$ cat src/rtl/cmd_arbiter.sv
// rtl/cmd_arbiter.sv - two-requester arbiter for the cmd_proc command port
module cmd_arbiter #(
  parameter bit UART_PRIO = 1'b1,
  parameter int TO_W      = 26
) (
  input  logic        clk,
  input  logic        rst_n,
  input  logic [15:0] cmd_UART,
  input  logic        cmd_rdy_UART,
  output logic        clr_UART,
  input  logic [15:0] cmd_tour,
  input  logic        cmd_rdy_tour,
  output logic        clr_tour,
  output logic [15:0] cmd,
  output logic        cmd_rdy,
  input  logic        clr_cmd_rdy,
  input  logic        send_resp,
  output logic        send_resp_UART,
  output logic [7:0]  resp,
  output logic [1:0]  owner,
  output logic        err_to
);

  typedef enum logic [1:0] {IDLE, GNT, BUSY} state_t;

  localparam logic [1:0] OWN_NONE = 2'b00;
  localparam logic [1:0] OWN_UART = 2'b01;
  localparam logic [1:0] OWN_TOUR = 2'b10;
  localparam logic [7:0] RESP_UART = 8'hA5;
  localparam logic [7:0] RESP_TOUR = 8'h5A;
  localparam logic [TO_W-1:0] CNT_ONE = {{(TO_W-1){1'b0}}, 1'b1};

  state_t          state_q, state_d;
  logic [15:0]     cmd_q, cmd_d;
  logic [1:0]      owner_q, owner_d;
  logic            last_tour_q, last_tour_d;
  logic            err_to_q, err_to_d;
  logic            pulse_q, pulse_d;
  logic [7:0]      resp_q, resp_d;
  logic [TO_W-1:0] cnt_q, cnt_d;

  logic            pick_uart;
  logic            done;
  logic [TO_W-1:0] cnt_inc;

  // State register; reset abandons any command in flight without an ack
  always_ff @(posedge clk) begin
    if (!rst_n) begin
      state_q     <= IDLE;
      cmd_q       <= 16'h0000;
      owner_q     <= OWN_NONE;
      last_tour_q <= 1'b1;
      err_to_q    <= 1'b0;
      pulse_q     <= 1'b0;
      resp_q      <= RESP_UART;
      cnt_q       <= '0;
    end else begin
      state_q     <= state_d;
      cmd_q       <= cmd_d;
      owner_q     <= owner_d;
      last_tour_q <= last_tour_d;
      err_to_q    <= err_to_d;
      pulse_q     <= pulse_d;
      resp_q      <= resp_d;
      cnt_q       <= cnt_d;
    end
  end

  // Arbitration, grant/complete/timeout sequencing
  always_comb begin
    state_d     = state_q;
    cmd_d       = cmd_q;
    owner_d     = owner_q;
    last_tour_d = last_tour_q;
    err_to_d    = err_to_q;
    pulse_d     = 1'b0;
    resp_d      = resp_q;
    cnt_d       = cnt_q;
    pick_uart   = 1'b0;
    done        = 1'b0;
    cnt_inc     = cnt_q + CNT_ONE;

    case (state_q)
      IDLE: begin
        cnt_d = '0;
        // On a tie, round-robin favours whoever did not own the port last
        if (cmd_rdy_UART && cmd_rdy_tour) pick_uart = UART_PRIO ? 1'b1 : last_tour_q;
        else                              pick_uart = cmd_rdy_UART;
        if (cmd_rdy_UART || cmd_rdy_tour) begin
          state_d     = GNT;
          owner_d     = pick_uart ? OWN_UART : OWN_TOUR;
          last_tour_d = ~pick_uart;
          cmd_d       = pick_uart ? cmd_UART : cmd_tour;
          err_to_d    = 1'b0;
        end
      end
      GNT, BUSY: begin
        cnt_d = cnt_inc;
        // A completion arriving together with the consume in GNT finishes the command
        done  = send_resp && ((state_q == BUSY) || clr_cmd_rdy);
        if (done) begin
          state_d = IDLE;
          pulse_d = 1'b1;
          resp_d  = (owner_q == OWN_UART) ? RESP_UART : RESP_TOUR;
          owner_d = OWN_NONE;
          cnt_d   = '0;
        end else if (&cnt_inc) begin
          state_d  = IDLE;
          owner_d  = OWN_NONE;
          err_to_d = 1'b1;
          cnt_d    = '0;
        end else if ((state_q == GNT) && clr_cmd_rdy) begin
          state_d = BUSY;
        end
      end
      default: state_d = IDLE;
    endcase
  end

  // Acknowledge goes back only to the current owner, only while the command is offered
  always_comb begin
    cmd_rdy  = (state_q == GNT);
    clr_UART = clr_cmd_rdy && (state_q == GNT) && (owner_q == OWN_UART);
    clr_tour = clr_cmd_rdy && (state_q == GNT) && (owner_q == OWN_TOUR);
  end

  assign cmd            = cmd_q;
  assign owner          = owner_q;
  assign err_to         = err_to_q;
  assign send_resp_UART = pulse_q;
  assign resp           = resp_q;

endmodule
$ cat config.mk
export PLATFORM = ihp-sg13g2
export DESIGN_NAME = cmd_arbiter
export DESIGN_NICKNAME = d
export VERILOG_FILES = /design/src/rtl/cmd_arbiter.sv
export SDC_FILE = /design/constraint.sdc
export NUM_CORES = 1
export LEC_CHECK = 0
export BUFFER_PORTS_ARGS = -buffer_cell sg13g2_buf_2
export CAP_MARGIN = 0
export CORE_AREA = 22 22 145 148
export DETAILED_ROUTE_END_ITERATION = 12
export DIE_AREA = 0 0 167 170
export PLACE_DENSITY = 0.61
export SETUP_SLACK_MARGIN = 0.05
export SLEW_MARGIN = 20
export SYNTH_ARGS = -nofsm -noshare
export SYNTH_HDL_FRONTEND = slang
export SYNTH_SLANG_ARGS = --single-unit
$ cat constraint.sdc
create_clock -name clk -period 1.3 [get_ports clk]
set_input_delay 0.13 -clock clk [delete_from_list [all_inputs] [get_ports clk]]
set_output_delay 0.13 -clock clk [all_outputs]
set_load 0.05 [all_outputs]
==> flow_summary_export.csv, run 1 <==
group,metric,value,unit
setup_path,end_kind,"register",
detailed_routing,dr_total_vias,2912,
die,dieArea,28400,um2
power_and_ir_drop,power_leakage,545,nW
setup_path,reg2regPathDepth,9,
timing,clock-skew-final,0.00774,ns
die,io_pins,69,
placed_design,gp_congestion,0.557,
clocking,cts.clk_slew.worst_paths,0.05,ns
cells_and_area,layout-drive-gt1-share,23.8,%
die,rows,33,
detailed_routing,dr.first_iter.drc_count,122,
grt,grt_pass1_wl,18100,um
logic_synthesis,ys_types,30,
setup_path,rr_startpoint,"cnt_q[6]",
placed_design,io_buffers,68,
grt,antenna_found_initial,0,
grt,first_global_vias,2834,
setup_path,worstPathMaxFanout,7,
setup_path,required,1.40,ns
logic_synthesis,yosysSeqAreaShare,47.5,%
cells_and_area,nNetsFinal,571,
logic_synthesis,synth_top_area_share,47.5,%
hold_path,hold_class,"primary input to register",
detailed_routing,dr.pass1.iters,5,
timing,fmax,795,MHz
cells_and_area,final_util,45.7,%
hold_path,hold_depth,3,
die,die_w,167,um
cells_and_area,final_cells,538,
die,core,15300,um2
clocking,insertion_delay,0.24,ns
die,start_util,33.6,%
clocking,root_buffer,"buf_4",
timing,rsz0062_at_grt,"yes",
cells_and_area,area_growth,35.9,%
logic_synthesis,yosys_most_used_dff,"dfrbpq_1",
setup_path,arrival,1.36,ns
die,tap_cells,0,
timing,relSlewSlack,91.2,%
detailed_routing,via_per_inst,5.41,
timing,setup-violations-final,0,
clocking,clockBufferDepth,2,
power_and_ir_drop,ir_worst_vdd,5.47,mV
clocking,htree_levels,3,
run_status,outcome,"finished, final reports clean",
detailed_routing,drc_errors,0,
grt,grt.total_usage,5.61,%
timing,hold_viol,0,
logic_synthesis,yosysWarnings,1,
setup_path,cp-startpoint,"cnt_q[6]",
setup_path,start_kind,"register",
detailed_routing,ant_nets,0,
setup_path,r2r_setup_slack,0.04,ns
placed_design,dp_cells,496,
clocking,cts_tree,"built",
timing,finalMaxSlewViolations,0,
logic_synthesis,synth-seq-cells,50,
flow_run,drv_cap,0,
placed_design,place_area,6420,um2
die,die_h,170,um
timing,fin_crit_sh,96.8,%
timing,worstMarginPinSlew,0.221,ns
grt,grt_max_degree,9,
placed_design,hpwl,9220,um
logic_synthesis,syn-cell-area,5150,um2
timing,drv_fanout,0,
logic_synthesis,avgSynthCellArea,14.8,um2
timing,setup_tns,0,ns
clocking,cts_buffers,9,
cells_and_area,design_area,7000,um2
hold_path,hold_start,"clr_cmd_rdy",
timing,holdWs,0.110,ns
clocking,cts_sinks,50,
logic_synthesis,synthCells,348,
grt,overflow,0,
timing,finalCriticalPeriod,1.26,ns
power_and_ir_drop,p_per_area,473,nW/um2
detailed_routing,wire_per_inst,22.1,um
logic_synthesis,synthTopCellsByArea,"dfrbpq_1 48%, a21oi_1 7.6%, nor2_1 6.6%, nand4_1 4.2%, nand3_1 4.0%",
detailed_routing,wl,11900,um
cells_and_area,diodes,0,
setup_path,crit_type,"register to register",
logic_synthesis,yosysTopAreaCell,"dfrbpq_1",
[state kept, by name, indices dropped and copies added (netlist names)]
name and count:
owner 2, resp 2, send_resp_UART 1, state_q 2
cmd 16, cnt_q 26, err_to 1
[final cells by class]
| cell class | count | area [um2] |
|---|---|---|
| fill | 974 | 8320 |
| timing repair buffer | 153 | 1420 |
| sequential | 50 | 2470 |
| clock inverter | 6 | 32.7 |
| clock buffer | 10 | 138 |
| tie | 50 | 363 |
| multi-input combinational | 258 | 2520 |
| inverter | 11 | 59.9 |
[report_power, final]
part           internal [mW]  switching, mW
combinational          0.174          0.326
clock                  0.278          0.359
sequential              2.15         0.0266
total                   2.60          0.712
[metrics by stage]
step,setup slack (ns),power [mW]
4_1_cts,0.0350,3.32
5_1_grt,-0.0486,3.45
3_3_place_gp,0.0317,2.67
6_report,0.0416,3.31
2_1_floorplan,-0.0858,2.51
3_5_place_dp,-0.00768,2.68
[cells by family after synthesis]
kind of cell,count (synthesis),share of synthesized area [%]
compound gates,63,11.9
xor+xnor,13,3.66
buf+inv,39,5.14
flops,50,47.5
mux,1,0.352
other cells,1,0.141
simple gates,181,31.3
[routing by layer]
layer	global-route usage, %	part of all wire (%)	wire [um]	up-vias
Metal4	0	2.5	293	2
Metal2	14.8	55	6540	1283
Metal1	-	-	-	1570
Metal5	0	0.25	30	-
Metal3	8.46	42	5020	57
[what timing repair did]
item	CTS	global route
setup endpoints to repair	22	32
resized for setup	7	34
pin swaps	8	31
hold endpoints to repair	0	0
hold buffers	0	0
setup buffers	11	15
[critical path, stage by stage (launching register included)]
cell and delay (ns):
dfrbpq_1 0.19, nand4_1 0.12, buf_4 0.11, buf_1 0.08
nor4_2 0.15, nand3_1 0.10, buf_4 0.11, buf_8 0.08
and2_1 0.07, a221oi_1 0.12
[cells in the mapped netlist, drive strengths merged (3+ instances only)]
library cell / n
nand3: 23
a21oi: 43
and2: 11
a21o: 3
nor2b: 21
nor2: 47
or3: 3
inv: 11
buf: 28
o21ai: 10
xor2: 9
nor3: 16
nand2: 26
xnor2: 4
nor4: 7
nand4: 20
dfrbpq: 50
a221oi: 5
[layout by cell type, fill, tap and decap left out]
cell      count
tiehi        50
nand3_1      23
nand3b_1      2
buf_8         9
nor3_1       10
xor2_1        9
mux2_1        1
and3_1        2
nor3_2        6
a221oi_1      5
nand4_1      20
dfrbpq_2     11
nand2b_1      2
nor4_1        3
a21o_1        3
a22oi_1       2
buf_4        12
xnor2_1       4
nor2b_1      19
nor4_2        4
and2_1       10
buf_2        80
or3_1         2
nor2b_2       2
buf_1        62
nand2_2       1
a21oi_2       1
or3_2         1
o21ai_1      10
inv_1        17
nor2_1       47
nand2_1      25
a21oi_1      42
and2_2        1
dfrbpq_1     39
and4_1        1
[path summary, 6_finish.rpt]
kind           endpoint
max reg2reg  state_q[0]
min          state_q[1]
max          state_q[0]
min reg2reg      cmd[4]
No activity file was read; power rests on OpenSTA's default activity.
==> inputs of run 2 (changes only) <==
- ABC_AREA: default -> 1
- CORE_AREA: 22 22 145 148 -> 22 22 141 144
- DIE_AREA: 0 0 167 170 -> 0 0 163 166
- PLACE_DENSITY: 0.61 -> 0.62
==> run 2 against run 1 <==
Net effect: flip-flop and latch count unchanged; cell count shrank 4.3%; combinational power increased by 23%; power increased by 4.2%; global-route usage fell by 0.57 points; sequential power is 3% higher; the flow now finishes with violations (setup timing); clock power down 5.6%; critical path depth is 9 higher; clock-buffer cell count decreased by 1; die area shrank 4.7%.
==> flow_summary_export.csv, run 2 <==
group,metric,value,unit
power_and_ir_drop,clkPwrFrac,17.4,%
setup_path,slowest_stage,"dfrbpq_2",
grt,overflow,0,
setup_path,start_kind,"register",
logic_synthesis,synth_commonest_cells,"50 x a21oi_1, 50 x dfrbpq_1, 36 x nand2_1, 28 x inv_1, 22 x o21ai_1",
hold_path,hold_class,"primary input to register",
die,core,14300,um2
setup_path,crit_type,"register to register",
logic_synthesis,synth_top_area_share,50.3,%
clocking,cts.clk_slew.worst_paths,0.05,ns
detailed_routing,dr_total_vias,2563,
placed_design,place_area,6300,um2
detailed_routing,drc_errors,0,
logic_synthesis,syn-cell-area,4870,um2
power_and_ir_drop,power_frac_seq,64.7,%
timing,setup-violations-final,31,
logic_synthesis,yosysWarnings,1,
logic_synthesis,synthTopCellsByArea,"dfrbpq_1 50%, a21oi_1 9.3%, nand2_1 5.4%, o21ai_1 4.1%, nor2b_1 3.9%",
logic_synthesis,ys_types,26,
cells_and_area,regMostFlops,"cnt_q",
detailed_routing,via_per_inst,4.98,
placed_design,dp_cells,496,
setup_path,arrival,2.18,ns
cells_and_area,design_area,6600,um2
cells_and_area,area_growth,35.5,%
logic_synthesis,yosysSeqAreaShare,50.3,%
cells_and_area,final_cells,515,
clocking,clockBufferDepth,2,
setup_path,required,1.41,ns
timing,fmax,483,MHz
grt,first_global_vias,2600,
setup_path,slowest_delay,0.20,ns
die,dieArea,27100,um2
clocking,root_buffer,"buf_4",
grt,grt_pass1_wl,15500,um
timing,finalCriticalPeriod,2.07,ns
logic_synthesis,yosysTopAreaCell,"dfrbpq_1",
timing,hold_viol,0,
grt,antenna_found_initial,0,
cells_and_area,diodes,0,
power_and_ir_drop,ir_worst_vdd,4.93,mV
cells_and_area,layout-drive-gt1-share,26.2,%
timing,clock-skew-final,0.00765,ns
detailed_routing,dr.pass1.iters,4,
die,start_util,33.9,%
run_status,outcome,"complete, but fails checks",
detailed_routing,wl_metal2,5060,um
cells_and_area,final_util,46.0,%
cells_and_area,final_cell_mix,"72 x buf_2, 71 x buf_1, 50 x tiehi",
flow_run,drv_cap,0,
die,die_h,166,um
clocking,postCtsHoldBufs,0,
setup_path,crit_path_cell_trace,"nand2_2 > nor2_2 > nand4_1 > nor3_2 > nand4_1 > nor3_2 > nand4_1 > nor3_2 > buf_1 > nand4_1 > nand2_2 > nand2_2 > nand3_1 > buf_2 > nand2_2 > nand2_2 > nand2_1 > nor2b_1",
die,rows,32,
timing,rsz0062_at_grt,"yes",
grt,grt_max_degree,9,
placed_design,io_buffers,68,
power_and_ir_drop,finalPower,3.46,mW
power_and_ir_drop,combPwrFrac,17.8,%
setup_path,end_kind,"register",
timing,fin_ws,-0.770,ns
detailed_routing,wl,9920,um
detailed_routing,dr.first_iter.drc_count,75,
detailed_routing,route.metal3.wl,4640,um
detailed_routing,ant_nets,0,
placed_design,gp_congestion,0.583,
timing,worstMarginPinSlew,0.246,ns
clocking,insertion_delay,0.23,ns
power_and_ir_drop,internal_power,2.67,mW
timing,relSlewSlack,90.2,%
cells_and_area,nNetsFinal,549,
power_and_ir_drop,netSwitchingFraction,22.6,%
timing,fin_crit_sh,159,%
power_and_ir_drop,power_leakage,508,nW
logic_synthesis,avgSynthCellArea,15.1,um2
clocking,cts_tree,"built",
cells_and_area,largest_reg_flops,26,
power_and_ir_drop,p_per_area,524,nW/um2
clocking,htree_levels,3,
logic_synthesis,yosys_most_used_dff,"dfrbpq_1",
logic_synthesis,synth-seq-cells,50,
cells_and_area,final_common_cell,"buf_2",
detailed_routing,wire_per_inst,19.3,um
die,io_pins,69,
clocking,cts_buffers,9,
clocking,cts_sinks,50,
placed_design,hpwl,8180,um
setup_path,crit_top_cell,"nand2_2",
grt,grt.total_usage,5.04,%
die,tap_cells,0,
setup_path,worstPathMaxFanout,4,
die,die_w,163,um
timing,drv_fanout,0,
logic_synthesis,synthCells,323,
detailed_routing,route.metal4.wl,190,um
timing,finalMaxSlewViolations,0,
run_status,violations,"setup timing",
power_and_ir_drop,p_sw,0.781,mW
==> run 2: cell count changes after synthesis, moves of 12 or more <==
cell     delta
nor2_1     -26
nor2_2     +12
o21ai_1    +12
inv_1      +17
nand4_1    -13
nand3_1    -16
==> run 2: through the flow <==
stage / hold WS, ns / setup WS, ns / TNS, ns
finish: 0.104 / -0.770 / -22.14
global route: 0.0826 / -0.929 / -26.96
CTS: 0.0921 / -0.746 / -21.56
detailed placement: 0.291 / -0.761 / -21.56
global placement: 0.284 / -0.630 / -17.99
floorplan: 0.270 / -0.791 / -22.27
==> run 2: final timing paths <==
kind              startpoint    endpoint  slack (ns)  cells after the start
setup / recovery    cnt_q[1]    owner[0]       -0.77                     18
hold / removal         rst_n  state_q[0]        0.10                      3
hold reg to reg       err_to      err_to        0.30                      2
setup reg to reg    cnt_q[1]    owner[0]       -0.77                     18
==> run 2: cells by family after synthesis <==
group | Yosys count | share of synthesized area [%]
and+or+nand+nor | 138 | 25.3
AOI/OAI and AO/OA | 73 | 13.7
other | 1 | 0.149
xor gates and xnor gates | 14 | 4.17
DFF | 50 | 50.3
buffers and inverters | 47 | 6.34
==> run 2: per-layer routing <==
| metal | track usage, % | vias to the layer above | part of all wire, % |
|---|---|---|---|
| Metal5 | 0 | - | 0.27 |
| Metal4 | 0.0330 | 2 | 1.9 |
| Metal3 | 8.52 | 40 | 47 |
| Metal2 | 11.9 | 1086 | 51 |
| Metal1 | - | 1435 | - |
==> run 2: cell type report <==
class / instances / area (um2)
clock buffers: 9 / 131
clock inverters: 6 / 32.7
fillers: 897 / 7750
inverters: 28 / 152
multi-input cells: 225 / 2230
flip-flops and latches: 50 / 2450
tie cells: 50 / 363
repair buffers: 147 / 1240
==> run 2: power by group through the flow <==
stage	combinational, mW	clock, mW	sequential [mW]
final	0.616	0.602	2.24
after global placement	0.592	0	2.26
after detailed placement	0.596	0	2.27
after CTS	0.611	0.635	2.24
after global routing	0.669	0.696	2.24
after floorplan	0.254	0	2.40
==> run 2: worst max-delay path: cells and delay by family, from the launching register on <==
kind	cells	cell delay (ns)
buffers and inverters	2	0.22
DFF	1	0.20
and+or+nand+nor	16	1.55
==> run 2: what timing repair did <==
action | 4_1_cts | 5_1_grt
setup buffers | 4 | 0
setup endpoints to repair | 33 | 33
gates resized for setup | 13 | 9
pin swaps | 2 | 2
==> inputs of run 3 (changes only) <==
- CAP_MARGIN: 0 -> 20
- PLACE_DENSITY: 0.62 -> 0.6
- clock period: 1.3 -> 2.1 ns (I/O delays scaled with it)
==> run 3 against run 2 <==
Net effect: die area is the same; first-iteration DRC count grew 80%; critical path depth grew 5; critical endpoint is now cnt_q[9]; highest routed layer unchanged; sequential share of layout area grew 0.62 points; combinational power shrank 38%; non-clock buffer count shrank 18; cell area shrank 1.6%; via count shrank 1.1%; global-route usage grew 0.16 points; fmax is essentially flat; clock-buffer cell count grew 1; the run now ends clean; flip-flop and latch count is the same.
==> flow_summary_export.csv, run 3 (synthesis gave the netlist of run 2 again) <==
group,metric,value,unit
power_and_ir_drop,power_leakage,513,nW
timing,drv_fanout,0,
detailed_routing,via_per_inst,5.09,
setup_path,rr_startpoint,"cnt_q[1]",
placed_design,gp_congestion,0.580,
setup_path,start_kind,"register",
detailed_routing,wire_per_inst,20.8,um
grt,first_global_vias,2584,
timing,rsz0062_at_grt,"yes",
cells_and_area,area_growth,33.4,%
setup_path,cp-startpoint,"cnt_q[1]",
setup_path,worstPathMaxFanout,3,
timing,finalCriticalPeriod,2.07,ns
cells_and_area,diodes,0,
timing,holdWs,0.163,ns
hold_path,hold_class,"primary input to register",
setup_path,crit_top_cell,"buf_1",
hold_path,hold_start,"rst_n",
clocking,clockBufferDepth,2,
detailed_routing,dr_total_vias,2536,
timing,relSlewSlack,91.1,%
detailed_routing,wl,10400,um
timing,worstMarginPinSlew,0.223,ns
setup_path,slowest_stage,"dfrbpq_2",
timing,fin_crit_sh,98.6,%
flow_run,drv_cap,0,
setup_path,critPathBufInv,17,
timing,hold_viol,0,
placed_design,io_buffers,68,
timing,fin_ws,0.0294,ns
timing,fmax,483,MHz
cells_and_area,final_common_cell,"buf_2",
cells_and_area,nNetsFinal,531,
detailed_routing,dr.pass1.iters,4,
cells_and_area,final_cell_mix,"70 x buf_2, 55 x buf_1, 50 x tiehi",
detailed_routing,drc_errors,0,
setup_path,end_kind,"register",
setup_path,slowest_delay,0.20,ns
die,dieArea,27100,um2
clocking,root_buffer,"buf_4",
setup_path,crit_type,"register to register",
die,rows,32,
placed_design,hpwl,7780,um
power_and_ir_drop,p_per_area,332,nW/um2
grt,grt_pass1_wl,15900,um
grt,overflow,0,
clocking,cts_buffers,9,
clocking,insertion_delay,0.23,ns
grt,antenna_found_initial,0,
setup_path,arrival,2.17,ns
timing,clock-skew-final,0.00938,ns
placed_design,dp_slack,-0.00939,ns
setup_path,critPathTopFamily,"buffers and inverters",
cells_and_area,layout-drive-gt1-share,26.7,%
clocking,postCtsHoldBufs,0,
cells_and_area,fill_cells,900,
power_and_ir_drop,ir_worst_vdd,6.71,mV
clocking,cts_sinks,50,
detailed_routing,dr.first_iter.drc_count,135,
setup_path,required,2.20,ns
timing,finalMaxSlewViolations,0,
setup_path,r2r_setup_slack,0.03,ns
die,die_w,163,um
die,start_util,33.9,%
clocking,cts_tree,"built",
cells_and_area,largest_reg_flops,26,
cells_and_area,regMostFlops,"cnt_q",
clocking,cts.clk_slew.worst_paths,0.05,ns
detailed_routing,ant_nets,0,
run_status,outcome,"finished, final reports clean",
die,die_h,166,um
timing,setup-violations-final,0,
die,tap_cells,0,
setup_path,crit_path_cell_trace,"nand2_2 > nor2_2 > nand4_1 > buf_1 > buf_1 > buf_1 > buf_1 > buf_1 > buf_1 > buf_1 > buf_1 > buf_1 > buf_1 > buf_1 > buf_1 > buf_1 > buf_1 > buf_1 > buf_1 > buf_1 > nor3_2 > nor2_1 > nor3_1",
die,core,14300,um2
grt,grt_max_degree,9,
grt,grt.total_usage,5.19,%
clocking,htree_levels,3,
die,io_pins,69,
==> run 3: routing by layer <==
metal   wire [um]  track usage [%]  part of all wire (%)  vias up
Metal1          -                -                     -     1393
Metal3       4500             8.43                    43       50
Metal4        279                0                   2.7        5
Metal5         17                0                  0.16        -
Metal2       5580             12.8                    54     1088
==> run 3: report_power, final <==
| group | switching (mW) | internal, mW |
|---|---|---|
| sequential | 0.0239 | 1.36 |
| combinational | 0.252 | 0.130 |
| clock | 0.215 | 0.172 |
==> run 3: layout make-up <==
cell class	count	area, um2	share of cell area (%)
clock inverters	6	32.7	0.503
tie cells	50	363	5.59
inverters	28	154	2.38
repair buffers	129	1140	17.5
flip-flops and latches	50	2460	37.8
multi-input cells	225	2210	34.1
clock buffers	10	138	2.12
==> run 3: final timing paths <==
| check | end | depth (start not counted) |
|---|---|---|
| min reg2reg | err_to | 2 |
| min | cmd[11] | 3 |
| max | cnt_q[9] | 23 |
| max reg2reg | cnt_q[9] | 23 |
==> run 3: through the flow <==
step | util [%] | area (um2) | TNS [ns] | power [mW] | cells
2_1_floorplan | - | 5230 | 0 | 1.64 | 372
3_3_place_gp | 41.1 | 5890 | 0 | 1.75 | 447
3_5_place_dp | 41.1 | 5890 | -0.00939 | 1.75 | 447
4_1_cts | 44.0 | 6310 | 0 | 2.15 | 493
5_1_grt | 45.3 | 6490 | -2.02 | 2.25 | 498
6_report | 45.3 | 6490 | 0 | 2.15 | 498
==> run 3: timing repair <==
| item | CTS | global route |
|---|---|---|
| endpoints found under the setup margin | 21 | 31 |
| pin swaps | 2 | 14 |
| gates resized for setup | 5 | 30 |
| setup buffers | 30 | 9 |
==> run 3: worst min-delay path: cells and delay by family <==
family / cells / cell delay, ns
buf+inv: 1 / 0.08
compound gates: 2 / 0.08
